`config.mk`:
```
export PLATFORM = ihp-sg13g2
export DESIGN_NAME = jk_bank_arbiter
export DESIGN_NICKNAME = d
export VERILOG_FILES = /design/src/rtl/jk_arb_pkg.sv /design/src/rtl/jk_bank_cell.sv /design/src/rtl/jk_bank_arbiter.sv
export SDC_FILE = /design/constraint.sdc
export NUM_CORES = 1
export LEC_CHECK = 0
export BUFFER_PORTS_ARGS = -buffer_cell sg13g2_buf_2
export CORE_AREA = 18 18 106 118
export CTS_BUF_LIST = sg13g2_buf_2 sg13g2_buf_4 sg13g2_buf_8
export CTS_CLUSTER_DIAMETER = 200
export DETAILED_ROUTE_END_ITERATION = 10
export DIE_AREA = 0 0 124 136
export PLACE_DENSITY = 0.88
export SLEW_MARGIN = 20
export SYNTH_ARGS = -nofsm -noshare
export SYNTH_HDL_FRONTEND = slang
export SYNTH_HIERARCHICAL = 1
export SYNTH_SLANG_ARGS = --single-unit
```
`constraint.sdc`:
```
create_clock -name clock -period 3.56 [get_ports clock]
set_clock_uncertainty 0.1 [all_clocks]
set_input_delay 0.178 -clock clock [delete_from_list [all_inputs] [get_ports clock]]
set_output_delay 0.178 -clock clock [all_outputs]
set_load 0.005 [all_outputs]
```
`src/rtl/jk_arb_pkg.sv`:
```
// Shared types and constants for the JK bank arbiter: FSM state encoding,
// JK command encodings ({j,k}) and the per-bit JK next-state helper.
package jk_arb_pkg;

    typedef enum logic [1:0] {
        IDLE  = 2'd0,
        APPLY = 2'd1,
        RESP  = 2'd2
    } arb_state_t;

    // Per-bit command encoding, written as {j, k}
    localparam logic [1:0] JK_HOLD = 2'b00;
    localparam logic [1:0] JK_SET  = 2'b10;
    localparam logic [1:0] JK_CLR  = 2'b01;
    localparam logic [1:0] JK_TGL  = 2'b11;

    // Next value of one JK flip-flop given its command and current value
    function automatic logic jk_next_bit(input logic j, input logic k, input logic q);
        logic nxt;
        case ({j, k})
            JK_HOLD: nxt = q;
            JK_SET:  nxt = 1'b1;
            JK_CLR:  nxt = 1'b0;
            JK_TGL:  nxt = ~q;
            default: nxt = q;
        endcase
        return nxt;
    endfunction

endpackage

```
`src/rtl/jk_bank_cell.sv`:
```
// NUM_BITS-wide bank of JK flip-flops. Updates only when en is high;
// reset clears q. q_not is kept as its own register so both outputs are
// driven straight from flops.
module jk_bank_cell
    import jk_arb_pkg::*;
#(
    parameter int NUM_BITS = 8
) (
    input  logic                clock,
    input  logic                reset,
    input  logic                en,
    input  logic [NUM_BITS-1:0] j,
    input  logic [NUM_BITS-1:0] k,
    output logic [NUM_BITS-1:0] q,
    output logic [NUM_BITS-1:0] q_not
);

    logic [NUM_BITS-1:0] q_r;
    logic [NUM_BITS-1:0] q_not_r;
    logic [NUM_BITS-1:0] q_next_s;

    // Per-bit JK next-state from the current command words
    always_comb begin
        q_next_s = q_r;
        for (int b = 0; b < NUM_BITS; b++) begin
            q_next_s[b] = jk_next_bit(j[b], k[b], q_r[b]);
        end
    end

    // Bank register: cleared on reset, loaded only while enabled
    always_ff @(posedge clock or posedge reset) begin
        if (reset) begin
            q_r     <= {NUM_BITS{1'b0}};
            q_not_r <= {NUM_BITS{1'b1}};
        end else if (en) begin
            q_r     <= q_next_s;
            q_not_r <= ~q_next_s;
        end else begin
            q_r     <= q_r;
            q_not_r <= q_not_r;
        end
    end

    assign q     = q_r;
    assign q_not = q_not_r;

endmodule

```
`src/rtl/jk_bank_arbiter.sv`:
```
// Arbitrates NUM_REQ requesters onto one shared JK bank. A grant latches the
// winner's J/K words, applies them to the bank for exactly one clock, then
// acknowledges with the updated bank state (IDLE -> APPLY -> RESP).
// Build option: JK_ARB_FIXED_PRIO_EN selects fixed priority (lowest index
// wins, no rotating pointer); undefined gives round-robin.
module jk_bank_arbiter
    import jk_arb_pkg::*;
#(
    parameter int NUM_REQ  = 4,
    parameter int NUM_BITS = 8
) (
    input  logic                          clock,
    input  logic                          reset,
    input  logic [NUM_REQ-1:0]            req,
    input  logic [NUM_REQ*NUM_BITS-1:0]   j_in,
    input  logic [NUM_REQ*NUM_BITS-1:0]   k_in,
    output logic [NUM_REQ-1:0]            ack,
    output logic [$clog2(NUM_REQ)-1:0]    grant_id,
    output logic                          busy,
    output logic [NUM_BITS-1:0]           q,
    output logic [NUM_BITS-1:0]           q_not
);

    localparam int IDW = $clog2(NUM_REQ);
    localparam logic [NUM_REQ-1:0] ACK_ONE = {{(NUM_REQ-1){1'b0}}, 1'b1};

    arb_state_t           state_r;
    logic [IDW-1:0]       grant_id_r;
    logic [NUM_REQ-1:0]   ack_r;
    logic                 busy_r;
    logic [NUM_BITS-1:0]  cmd_j_r;
    logic [NUM_BITS-1:0]  cmd_k_r;

    logic [IDW-1:0]       winner_s;
    logic                 found_s;
    logic                 any_req_s;
    logic [NUM_BITS-1:0]  sel_j_s;
    logic [NUM_BITS-1:0]  sel_k_s;
    logic                 bank_en_s;

`ifdef JK_ARB_FIXED_PRIO_EN
    // Fixed priority: scan downward so the lowest set index is the last writer
    always_comb begin
        winner_s = {IDW{1'b0}};
        found_s  = 1'b0;
        for (int i = NUM_REQ - 1; i >= 0; i--) begin
            if (req[i]) begin
                winner_s = IDW'(i);
                found_s  = 1'b1;
            end else begin
                winner_s = winner_s;
            end
        end
    end
`else
    logic [IDW-1:0] rr_ptr_r;

    // Round-robin: first set request at or after rr_ptr, wrapping upward
    always_comb begin
        winner_s = {IDW{1'b0}};
        found_s  = 1'b0;
        for (int i = 0; i < NUM_REQ; i++) begin
            if (!found_s && req[(int'(rr_ptr_r) + i) % NUM_REQ]) begin
                winner_s = IDW'((int'(rr_ptr_r) + i) % NUM_REQ);
                found_s  = 1'b1;
            end else begin
                winner_s = winner_s;
            end
        end
    end

    // Pointer moves to one past the winner on each grant
    always_ff @(posedge clock or posedge reset) begin
        if (reset) begin
            rr_ptr_r <= {IDW{1'b0}};
        end else if (state_r == IDLE && any_req_s) begin
            rr_ptr_r <= IDW'((int'(winner_s) + 1) % NUM_REQ);
        end else begin
            rr_ptr_r <= rr_ptr_r;
        end
    end
`endif

    assign any_req_s = |req;
    assign sel_j_s   = j_in[int'(winner_s) * NUM_BITS +: NUM_BITS];
    assign sel_k_s   = k_in[int'(winner_s) * NUM_BITS +: NUM_BITS];
    assign bank_en_s = (state_r == APPLY);

    // Transaction FSM: grant in IDLE, apply for one clock, acknowledge in RESP
    always_ff @(posedge clock or posedge reset) begin
        if (reset) begin
            state_r    <= IDLE;
            grant_id_r <= {IDW{1'b0}};
            ack_r      <= {NUM_REQ{1'b0}};
            busy_r     <= 1'b0;
            cmd_j_r    <= {NUM_BITS{1'b0}};
            cmd_k_r    <= {NUM_BITS{1'b0}};
        end else begin
            case (state_r)
                IDLE: begin
                    ack_r <= {NUM_REQ{1'b0}};
                    if (any_req_s) begin
                        cmd_j_r    <= sel_j_s;
                        cmd_k_r    <= sel_k_s;
                        grant_id_r <= winner_s;
                        busy_r     <= 1'b1;
                        state_r    <= APPLY;
                    end else begin
                        busy_r     <= 1'b0;
                        state_r    <= IDLE;
                    end
                end
                APPLY: begin
                    ack_r   <= ACK_ONE << grant_id_r;
                    busy_r  <= 1'b1;
                    state_r <= RESP;
                end
                RESP: begin
                    ack_r   <= {NUM_REQ{1'b0}};
                    busy_r  <= 1'b0;
                    state_r <= IDLE;
                end
                default: begin
                    ack_r   <= {NUM_REQ{1'b0}};
                    busy_r  <= 1'b0;
                    state_r <= IDLE;
                end
            endcase
        end
    end

    jk_bank_cell #(
        .NUM_BITS (NUM_BITS)
    ) u_bank (
        .clock (clock),
        .reset (reset),
        .en    (bank_en_s),
        .j     (cmd_j_r),
        .k     (cmd_k_r),
        .q     (q),
        .q_not (q_not)
    );

    assign ack      = ack_r;
    assign grant_id = grant_id_r;
    assign busy     = busy_r;

endmodule

```
==> run summary, run 1 <==
Row count: 26
Status: finished, final reports clean
WL per Instance: 24.3 um
TritonCTS clock tree: done
Fillers: 443
Reg area: 0.00211 sq mm
Via count: 2431
Max clock buf depth: 2
Area growth syn-to-layout: 15.0%
Unique masters post-synth: 28
Reg-to-Reg Start: rr_ptr_r[1]
Layout Cells excl Fill: 415
Post-Syn Nets: 370
Share of layout cells above drive strength 1: 25.1%
Most common cell after layout, fill and taps aside: buf_2
Slew Viols, Final: 0
Worst-path clk slew: 0.05 ns
First-pass GRT wire length: 15.7 mm
Maximum VDD drop: 5.82 mV
Crit Path Class: flip-flop to flip-flop
Most frequent cells in the layout: buf_2 (92), nand3_1 (56), o21ai_1 (45), dfrbpq_1 (43), buf_1 (34)
Vias in the first global route: 2509
Worst Hold Launch: k_in[19]
Post-cts hold buffer count: 0
# diodes: 0
Placeable Area: 0.00859 sq mm
Max Clk Rate: 665 MHz
Die height: 136 um
CTS Buf Count: 9
Startpoint Class: flip-flop
Tcrit/Tclk final: 42.2%
Arrival @ worst endpoint: 1.52 ns
Detailed-route wire length: 10.1 mm
Post-CTS Repair Setup Buffers: 0
Max-fanout violation count: 0
Initial antenna violation count: 0
Largest net degree at the start of global routing: 9
Worst-margin pin slew: 0.367 ns
Critical Path Sink Type: flip-flop
Final hold viol count: 0
Root buf cell: buf_4
Number of port buffers: 92
I/O Pins: 93
Seq/Total Area, Yosys: 43.8%
Routed length on Metal4: 212 um
Post-Syn Instances: 300
Pwr dens: 360 mW/mm^2
Mapped Area: 0.00481 sq mm
FF-to-FF path depth: 7
Final #Nets: 482
Sum Neg Setup Slack: 0 ns
FF+latch count, synth: 43
DRT iter0 DRCs: 141
CP Launch Point: rr_ptr_r[1]
Leakage: 226 nW
Starting Density: 56.1%
# DRC: 0
Tapcell count: 0
Cells after DPL: 401
Routed length on Metal2: 5.31 mm
Worst slack, placed: 2.00 ns
Vias/cell: 5.86
Final RePlAce weighted congestion: 0.590
Mean Syn Cell Area: 16.0 sq um
CTS-repair resized insts: 0
Grt total ovfl: 0
Hold Path Cell Cnt: 4
Multi-input gate area: 0.00210 sq mm
Sink Count: 43
Final HPWL DP: 8.45 mm
Syn. warnings: 4
Metal3 wire len: 4.57 mm
Detailed Routing Iterations Pass 1: 4
Max_slew headroom: 85.3%
Crit-path max FO: 7
Final Setup Violations: 0
Number of nets still failing antenna checks after routing: 0
Max-capacitance violation count: 0
Worst setup margin: 2.06 ns
Hold WC Path Type: primary input to flip-flop
Placement Cell Area: 0.00538 sq mm
Final instance area: 0.00553 sq mm
RSZ-0062 raised after global routing: false
CTS H-tree lvls: 3
Min Clock Period, post-route: 1.50 ns
CP required: 3.57 ns
GRT Total Usage: 8.47%
Die width: 124 um
Die area: 0.0169 sq mm
Worst hold slack: 0.136 ns
Design Power: 1.99 mW
Clock latency on the worst-skew pair: 0.23 ns
Post-layout util: 64.5%
==> synth_stat cells <==
| cell | number | area, sq um |
|---|---|---|
| a21o_1 | 33 | 419 |
| and4_1 | 1 | 14.5 |
| nor2_1 | 9 | 65.3 |
| nand2_1 | 20 | 145 |
| nand2b_1 | 4 | 36.3 |
| nor2b_1 | 19 | 172 |
| buf_16 | 2 | 90.7 |
| nor2b_2 | 1 | 12.7 |
| nor4_2 | 1 | 21.8 |
| nor3_1 | 2 | 18.1 |
| dfrbpq_1 | 43 | 2110 |
| or2_1 | 3 | 27.2 |
| buf_4 | 4 | 58.1 |
| o21ai_1 | 45 | 408 |
| buf_1 | 3 | 21.8 |
| nand4_1 | 1 | 10.9 |
| xor2_1 | 1 | 14.5 |
| a21oi_1 | 13 | 118 |
| mux2_2 | 1 | 20.0 |
| buf_2 | 2 | 18.1 |
| nand3_1 | 56 | 508 |
| or4_1 | 1 | 14.5 |
| nor4_1 | 1 | 10.9 |
| inv_1 | 16 | 87.1 |
| or3_1 | 1 | 12.7 |
| a221oi_1 | 1 | 14.5 |
| mux2_1 | 2 | 36.3 |
| buf_8 | 14 | 330 |
==> worst max-delay path, cell delays in order, from the launching register on <==
cell and delay, ns:
dfrbpq_1 0.24, nor4_2 0.29, buf_1 0.20, buf_1 0.14
buf_1 0.16, o21ai_1 0.09, a21o_1 0.13, nand3_1 0.04
==> where the power goes <==
part	internal, mW	switching [mW]
Sequential	0.971	0.101
Combinational	0.330	0.386
Clock	0.0970	0.104
Total	1.40	0.591
==> sequential cells by signal, indices dropped and copies added, names as in the netlist <==
| name | count |
|---|---|
| cmd_j_r | 8 |
| cmd_k_r | 8 |
| u_bank/q | 8 |
| u_bank/q_not | 8 |
| ack | 4 |
| grant_id | 2 |
| rr_ptr_r | 2 |
| state_r | 2 |
| busy | 1 |
==> cells by family (layout without fill, tap and decap cells) <==
group / Yosys count / after routing / share of synthesized area (%)
AO/OA/AOI/OAI: 92 / 92 / 19.9
XOR/XNOR: 1 / 1 / 0.302
buffers and inverters: 41 / 156 / 12.6
flip-flops: 43 / 43 / 43.8
multiplexers: 3 / 3 / 1.17
AND/OR/NAND/NOR: 120 / 120 / 22.2
==> cell type report <==
cell class              count  share of cell area, %
clock inverters             5                  0.492
inverters                  16                   1.57
multi-input cells         216                   38.0
clock buffers               9                   2.36
repair buffers            126                   19.5
flip-flops and latches     43                   38.1
==> per-layer routing <==
layer | part of all wire [%] | vias up | GRT usage, %
Metal1 | - | 1303 | -
Metal5 | 0 | - | 0
Metal2 | 53 | 1086 | 21.9
Metal3 | 45 | 42 | 13.2
Metal4 | 2.1 | 0 | 0
==> final timing paths <==
| check | endpoint | slack [ns] |
|---|---|---|
| hold reg to reg | u_bank/q_not[7] | 0.19 |
| hold / removal | cmd_k_r[3] | 0.14 |
| setup reg to reg | cmd_k_r[0] | 2.06 |
| max in group asynchronous | rr_ptr_r[0] | 2.59 |
| min in group asynchronous | u_bank/q_not[4] | 0.15 |
| setup / recovery | cmd_k_r[0] | 2.06 |
No activity file was read; power rests on OpenSTA's default activity.
==> run 2: changes to the inputs <==
--- a/config.mk
+++ b/config.mk
@@ -6,12 +6,12 @@
 export NUM_CORES = 1
 export LEC_CHECK = 0
 export BUFFER_PORTS_ARGS = -buffer_cell sg13g2_buf_2
-export CORE_AREA = 18 18 106 118
+export CORE_AREA = 18 18 110 122
 export CTS_BUF_LIST = sg13g2_buf_2 sg13g2_buf_4 sg13g2_buf_8
 export CTS_CLUSTER_DIAMETER = 200
 export DETAILED_ROUTE_END_ITERATION = 10
-export DIE_AREA = 0 0 124 136
-export PLACE_DENSITY = 0.88
+export DIE_AREA = 0 0 128 140
+export PLACE_DENSITY = 0.82
 export SLEW_MARGIN = 20
 export SYNTH_ARGS = -nofsm -noshare
 export SYNTH_HDL_FRONTEND = slang
==> constraint.sdc (replaced) <==
create_clock -name clock -period 1.6 [get_ports clock]
set_clock_uncertainty 0.1 [all_clocks]
set_input_delay 0.08 -clock clock [delete_from_list [all_inputs] [get_ports clock]]
set_output_delay 0.08 -clock clock [all_outputs]
set_load 0.005 [all_outputs]
==> run 2 against run 1 <==
Effect of this change:
- worst hold slack got worse by 0.093 ns
- total power rose by 120%
- sequential share of layout area fell by 0.28 points
- fmax rose by 8.9%
- core utilization fell by 4.9 points
- largest cell class unchanged
- critical path type unchanged
- combinational power rose by 120%
- highest routed layer unchanged
- cell area rose by 0.75%
==> run summary, run 2 (synthesized netlist as in run 1, its figures left out) <==
Number of nets still failing antenna checks after routing: 0 (unchanged)
Slew Viols, Final: 0 (unchanged)
# DRC: 0 (unchanged)
CTS H-tree lvls: 3 (unchanged)
Hold Path Cell Cnt: 4 (unchanged)
DRT iter0 DRCs: 114 (was 141)
Initial antenna violation count: 0 (unchanged)
Final HPWL DP: 8.55 mm (was 8.45 mm)
Max_slew headroom: 85.7% (was 85.3%)
Post-CTS Repair Setup Buffers: 0 (unchanged)
Detailed-route wire length: 10.2 mm (was 10.1 mm)
Placeable Area: 0.00936 sq mm (was 0.00859 sq mm)
CTS Buf Count: 9 (unchanged)
Sum Neg Setup Slack: 0 ns (unchanged)
Row count: 27 (was 26)
Startpoint Class: flip-flop (unchanged)
Critical Path Sink Type: flip-flop (unchanged)
Root buf cell: buf_4 (unchanged)
Hold worst-path end: cmd_k_r[3] (unchanged)
RSZ-0062 raised after global routing: false (unchanged)
I/O Pins: 93 (unchanged)
Worst-margin pin slew: 0.357 ns (was 0.367 ns)
Pwr dens: 799 mW/mm^2 (was 360 mW/mm^2)
Worst setup margin: 0.219 ns (was 2.06 ns)
Final Setup Violations: 0 (unchanged)
Die width: 128 um (was 124 um)
Routed length on Metal2: 5.22 mm (was 5.31 mm)
Arrival @ worst endpoint: 1.39 ns (was 1.52 ns)
Number of port buffers: 92 (unchanged)
Final RePlAce weighted congestion: 0.545 (was 0.590)
Most common cell after layout, fill and taps aside: buf_2 (unchanged)
RR Endpoint: cmd_j_r[2] (was cmd_k_r[0])
Tcrit/Tclk final: 86.3% (was 42.2%)
Final #Nets: 486 (was 482)
Worst reg-to-reg setup slack: 0.22 ns (was 2.06 ns)
WL per Instance: 24.4 um (was 24.3 um)
Starting Density: 51.4% (was 56.1%)
Hold WC Path Type: primary input to flip-flop (unchanged)
Tapcell count: 0 (unchanged)
Worst-path clk slew: 0.04 ns (was 0.05 ns)
Max-capacitance violation count: 0 (unchanged)
Detailed Routing Iterations Pass 1: 4 (unchanged)
Area growth syn-to-layout: 15.8% (was 15.0%)
Leakage: 264 nW (was 226 nW)
Design Power: 4.45 mW (was 1.99 mW)
Largest net degree at the start of global routing: 9 (unchanged)
GRT Total Usage: 7.93% (was 8.47%)
Metal3 wire len: 4.49 mm (was 4.57 mm)
Max clock buf depth: 2 (unchanged)
Sink Count: 43 (unchanged)
Worst hold slack: 0.0432 ns (was 0.136 ns)
Most frequent cells in the layout: buf_2 (94), nand3_1 (56), o21ai_1 (45), dfrbpq_1 (43), buf_1 (35) (was buf_2 (92), nand3_1 (56), o21ai_1 (45), dfrbpq_1 (43), buf_1 (34))
Reg-to-Reg Start: rr_ptr_r[1] (unchanged)
Vias/cell: 5.94 (was 5.86)
Top Layer Used: Metal4 (unchanged)
Via count: 2487 (was 2431)
Crit Path Class: flip-flop to flip-flop (unchanged)
Vias in the first global route: 2508 (was 2509)
Min Clock Period, post-route: 1.38 ns (was 1.50 ns)
Die height: 140 um (was 136 um)
Die area: 0.0179 sq mm (was 0.0169 sq mm)
FF-to-FF path depth: 6 (was 7)
# diodes: 0 (unchanged)
Share of layout cells above drive strength 1: 25.3% (was 25.1%)
Final hold viol count: 0 (unchanged)
First-pass GRT wire length: 15.7 mm (about the same)
Status: finished, final reports clean (unchanged)
Routed length on Metal4: 527 um (was 212 um)
TritonCTS clock tree: done (unchanged)
Maximum VDD drop: 10.8 mV (was 5.82 mV)
Crit-path max FO: 8 (was 7)
CP required: 1.61 ns (was 3.57 ns)
Post-layout util: 59.6% (was 64.5%)
Max-fanout violation count: 0 (unchanged)
Max Clk Rate: 724 MHz (was 665 MHz)
Worst Hold Launch: k_in[19] (unchanged)
Clock latency on the worst-skew pair: 0.23 ns (about the same)
Worst slack, placed: 0.242 ns (was 2.00 ns)
Grt total ovfl: 0 (unchanged)
-- run 2: cell types whose count changed in the layout (fill, tap and decap cells not counted) --
cell / delta
buf_1: +1
dlygate4sd3_1: +1
buf_2: +2
-- run 2: stage by stage --
step           cells  area, sq um
3_3_place_gp     404         5400
4_1_cts          419         5580
2_1_floorplan    300         4810
5_1_grt          419         5580
6_report         419         5580
3_5_place_dp     404         5400
-- run 2: per-layer routing --
metal / vias to the layer above / track usage, %
Metal1: 1309 / -
Metal2: 1081 / 20.0
Metal3: 97 / 12.5
Metal4: 0 / 0
Metal5: - / 0
-- run 2: what timing repair did --
action	CTS	global route
hold buffers	1	0
gates resized for setup	0	0
endpoints found under the hold margin	1	0
-- run 2: cell type report --
cell class,instances,area (sq um)
Fill cell,526,3780
Clock buffer,9,131
Clock inverter,5,27.2
Sequential cell,43,2110
Multi-Input combinational cell,216,2100
Inverter,16,87.1
Timing Repair Buffer,130,1120
-- run 2: worst max-delay path: stages (launching register included) --
cell and delay, ns:
dfrbpq_1 0.26, nand2_1 0.07, a221oi_1 0.22, o21ai_1 0.26, buf_2 0.17, a21o_1 0.13
nand3_1 0.05
-- run 2: power by group --
| group | internal, mW | switching (mW) |
|---|---|---|
| sequential | 2.16 | 0.233 |
| clock | 0.216 | 0.230 |
| combinational | 0.751 | 0.863 |
| total | 3.13 | 1.33 |
-- run 2: worst max path at each step --
stage | slack [ns] | cells past startpoint | startpoint | end
finish | 0.22 | 6 | rr_ptr_r[1] | cmd_j_r[2]
global route | 0.1 | 6 | rr_ptr_r[1] | cmd_j_r[2]
CTS | 0.23 | 6 | rr_ptr_r[1] | cmd_k_r[0]
detailed placement | 0.24 | 7 | req[2] | cmd_j_r[2]
global placement | 0.29 | 6 | rr_ptr_r[1] | cmd_j_r[2]
floorplan | 0.47 | 5 | rr_ptr_r[1] | cmd_j_r[2]
==> run 3: changes to the inputs <==
--- a/config.mk
+++ b/config.mk
@@ -5,7 +5,7 @@
 export SDC_FILE = /design/constraint.sdc
 export NUM_CORES = 1
 export LEC_CHECK = 0
-export BUFFER_PORTS_ARGS = -buffer_cell sg13g2_buf_2
+export BUFFER_PORTS_ARGS = -buffer_cell sg13g2_buf_4
 export CORE_AREA = 18 18 110 122
 export CTS_BUF_LIST = sg13g2_buf_2 sg13g2_buf_4 sg13g2_buf_8
 export CTS_CLUSTER_DIAMETER = 200
==> run 3 against run 2 <==
Effect of this change:
- sequential power about the same
- cell area increased by 9.9%
- non-clock buffer count rose by 3
- global-route usage increased by 0.46 points
- first-iteration DRC count grew 46%
- routed wire length up 3.5%
- clock power is essentially flat
- highest routed layer unchanged
- register-to-register slack hardly changed
- core utilization rose by 5.9 points
==> run summary, run 3 (synthesized netlist as in run 1, its figures left out) <==
Status: finished, final reports clean (unchanged)
Multi-input gate area: 0.00210 sq mm (unchanged)
Max-capacitance violation count: 0 (unchanged)
Hold Path Cell Cnt: 4 (unchanged)
Max Clk Rate: 716 MHz (was 724 MHz)
Number of nets still failing antenna checks after routing: 0 (unchanged)
Hold worst-path end: cmd_j_r[6] (was cmd_k_r[3])
Most frequent cells in the layout: buf_4 (101), nand3_1 (56), o21ai_1 (45), dfrbpq_1 (43), buf_1 (34) (was buf_2 (94), nand3_1 (56), o21ai_1 (45), dfrbpq_1 (43), buf_1 (35))
Seq pwr share: 51.6% (was 53.8%)
Slew Viols, Final: 0 (unchanged)
CP Cell Sequence: nand2_1 > a221oi_1 > o21ai_1 > buf_1 > a21o_1 > nand3_1 (was nand2_1 > a221oi_1 > o21ai_1 > buf_2 > a21o_1 > nand3_1)
RSZ-0062 raised after global routing: false (unchanged)
Final #Nets: 489 (was 486)
Grt total ovfl: 0 (unchanged)
Slowest stage delay, CP: 0.26 ns (about the same)
Metal3 wire len: 4.60 mm (was 4.49 mm)
RR Endpoint: cmd_j_r[4] (was cmd_j_r[2])
Routed length on Metal4: 144 um (was 527 um)
CTS H-tree lvls: 3 (unchanged)
Worst reg-to-reg setup slack: 0.20 ns (was 0.22 ns)
Number of port buffers: 92 (unchanged)
Post-cts hold buffer count: 0 (was 1)
# DRC: 0 (unchanged)
Max clock buf depth: 2 (unchanged)
Crit-path max FO: 8 (unchanged)
TritonCTS clock tree: done (unchanged)
Reg area: 0.00211 sq mm (unchanged)
First-pass GRT wire length: 16.6 mm (was 15.7 mm)
Detailed-route wire length: 10.6 mm (was 10.2 mm)
GRT Total Usage: 8.39% (was 7.93%)
Tcrit/Tclk final: 87.2% (was 86.3%)
Initial antenna violation count: 0 (unchanged)
Maximum VDD drop: 8.24 mV (was 10.8 mV)
Clock group share of total power: 9.5% (was 10.0%)
Final hold viol count: 0 (unchanged)
Final Setup Violations: 0 (unchanged)
Final HPWL DP: 8.95 mm (was 8.55 mm)
Startpoint Class: flip-flop (unchanged)
WL per Instance: 25.1 um (was 24.4 um)
Area growth syn-to-layout: 27.3% (was 15.8%)
Placeable Area: 0.00936 sq mm (unchanged)
Sum Neg Setup Slack: 0 ns (unchanged)
Slowest cell on the critical path: dfrbpq_1 (unchanged)
Clock latency on the worst-skew pair: 0.22 ns (was 0.23 ns)
Hold WC Path Type: primary input to flip-flop (unchanged)
Top delay family on crit path: compound AO/OA/AOI/OAI gates (unchanged)
Root buf cell: buf_4 (unchanged)
Routed length on Metal2: 5.84 mm (was 5.22 mm)
CTS-repair resized insts: 0 (unchanged)
Gate power share: 38.8% (was 36.2%)
Worst-margin pin slew: 0.341 ns (was 0.357 ns)
Buffers & Inverters on Critical Path: 1 (unchanged)
Vias in the first global route: 2588 (was 2508)
# diodes: 0 (unchanged)
Final RePlAce weighted congestion: 0.543 (was 0.545)
Starting Density: 51.4% (unchanged)
Leakage: 244 nW (was 264 nW)
Psw: 1.35 mW (was 1.33 mW)
Sink Count: 43 (unchanged)
Share of layout cells above drive strength 1: 26.3% (was 25.3%)
DRT iter0 DRCs: 166 (was 114)
FF-to-FF path depth: 6 (unchanged)
Worst-path clk slew: 0.04 ns (about the same)
Pwr dens: 760 mW/mm^2 (was 799 mW/mm^2)
Post-CTS Repair Setup Buffers: 0 (unchanged)
Internal: 3.31 mW (was 3.13 mW)
Switching Fraction: 29.0% (was 29.8%)
I/O Pins: 93 (unchanged)
Die area: 0.0179 sq mm (unchanged)
Row count: 27 (unchanged)
Min Clock Period, post-route: 1.40 ns (was 1.38 ns)
Design Power: 4.66 mW (was 4.45 mW)
Tapcell count: 0 (unchanged)
Post-layout util: 65.5% (was 59.6%)
Critical Path Sink Type: flip-flop (unchanged)
Via count: 2476 (was 2487)
Arrival @ worst endpoint: 1.40 ns (was 1.39 ns)
Detailed Routing Iterations Pass 1: 4 (unchanged)
Worst Hold Launch: j_in[30] (was k_in[19])
Die width: 128 um (unchanged)
CP required: 1.60 ns (was 1.61 ns)
Max_slew headroom: 86.4% (was 85.7%)
CTS Buf Count: 9 (unchanged)
Crit Path Class: flip-flop to flip-flop (unchanged)
Max-fanout violation count: 0 (unchanged)
Die height: 140 um (unchanged)
Largest net degree at the start of global routing: 9 (unchanged)
Vias/cell: 5.87 (was 5.94)
Reg-to-Reg Start: rr_ptr_r[1] (unchanged)
Most common cell after layout, fill and taps aside: buf_4 (was buf_2)
Fillers: 494 (was 526)
## run 3: cell count changes in the layout (fill, tap and decap cells not counted)
cell | previous run | this run
buf_2 | 94 | 5
buf_8 | 0 | 2
buf_1 | 35 | 34
buf_4 | 9 | 101
dlygate4sd3_1 | 1 | 0
## run 3: power by group through the flow
| stage | Sequential, mW | Clock, mW | Combinational (mW) |
|---|---|---|---|
| 2_1_floorplan | 2.35 | 0 | 1.45 |
| 3_3_place_gp | 2.40 | 0 | 1.75 |
| 3_5_place_dp | 2.42 | 0 | 1.80 |
| 4_1_cts | 2.41 | 0.451 | 1.81 |
| 5_1_grt | 2.45 | 0.495 | 2.03 |
| 6_report | 2.41 | 0.444 | 1.81 |
## run 3: area by class of cell
| class | count | area share [%] |
|---|---|---|
| Sequential cell | 43 | 34.4 |
| Multi-Input combinational cell | 216 | 34.3 |
| Timing Repair Buffer | 133 | 27.3 |
| Clock buffer | 9 | 2.13 |
| Inverter | 16 | 1.42 |
| Clock inverter | 5 | 0.444 |
## run 3: tightest hold or removal path, delay by kind of cell
kind / cells / cell delay [ns]
buffers and inverters: 1 / 0.06
AO/OA/AOI/OAI: 2 / 0.13
AND/OR/NAND/NOR: 1 / 0.06
## run 3: metal layers
metal   vias up  share of wire [%]  GRT usage, %
Metal2     1118                 55          21.6
Metal5        -                  0             0
Metal1     1316                  -             -
Metal4        0                1.4             0
Metal3       42                 43          12.9
## run 3: metrics by stage
step | hold WS (ns) | setup slack (ns) | std cells | area [sq um]
CTS | 0.0333 | 0.193 | 422 | 6130
global placement | 0.187 | 0.253 | 408 | 5970
detailed placement | 0.193 | 0.190 | 408 | 5970
floorplan | 0.135 | 0.467 | 300 | 4810
finish | 0.0408 | 0.204 | 422 | 6130
global route | 0.0327 | 0.0715 | 422 | 6130
## run 3: how the worst max path moves through the flow
stage	startpoint	to	slack, ns	cells after the start
floorplan	rr_ptr_r[1]	cmd_j_r[2]	0.47	5
global placement	rr_ptr_r[1]	cmd_j_r[2]	0.25	6
detailed placement	req[3]	cmd_j_r[3]	0.19	8
CTS	rr_ptr_r[1]	cmd_j_r[4]	0.19	6
global route	rr_ptr_r[1]	cmd_j_r[4]	0.07	6
finish	rr_ptr_r[1]	cmd_j_r[4]	0.20	6
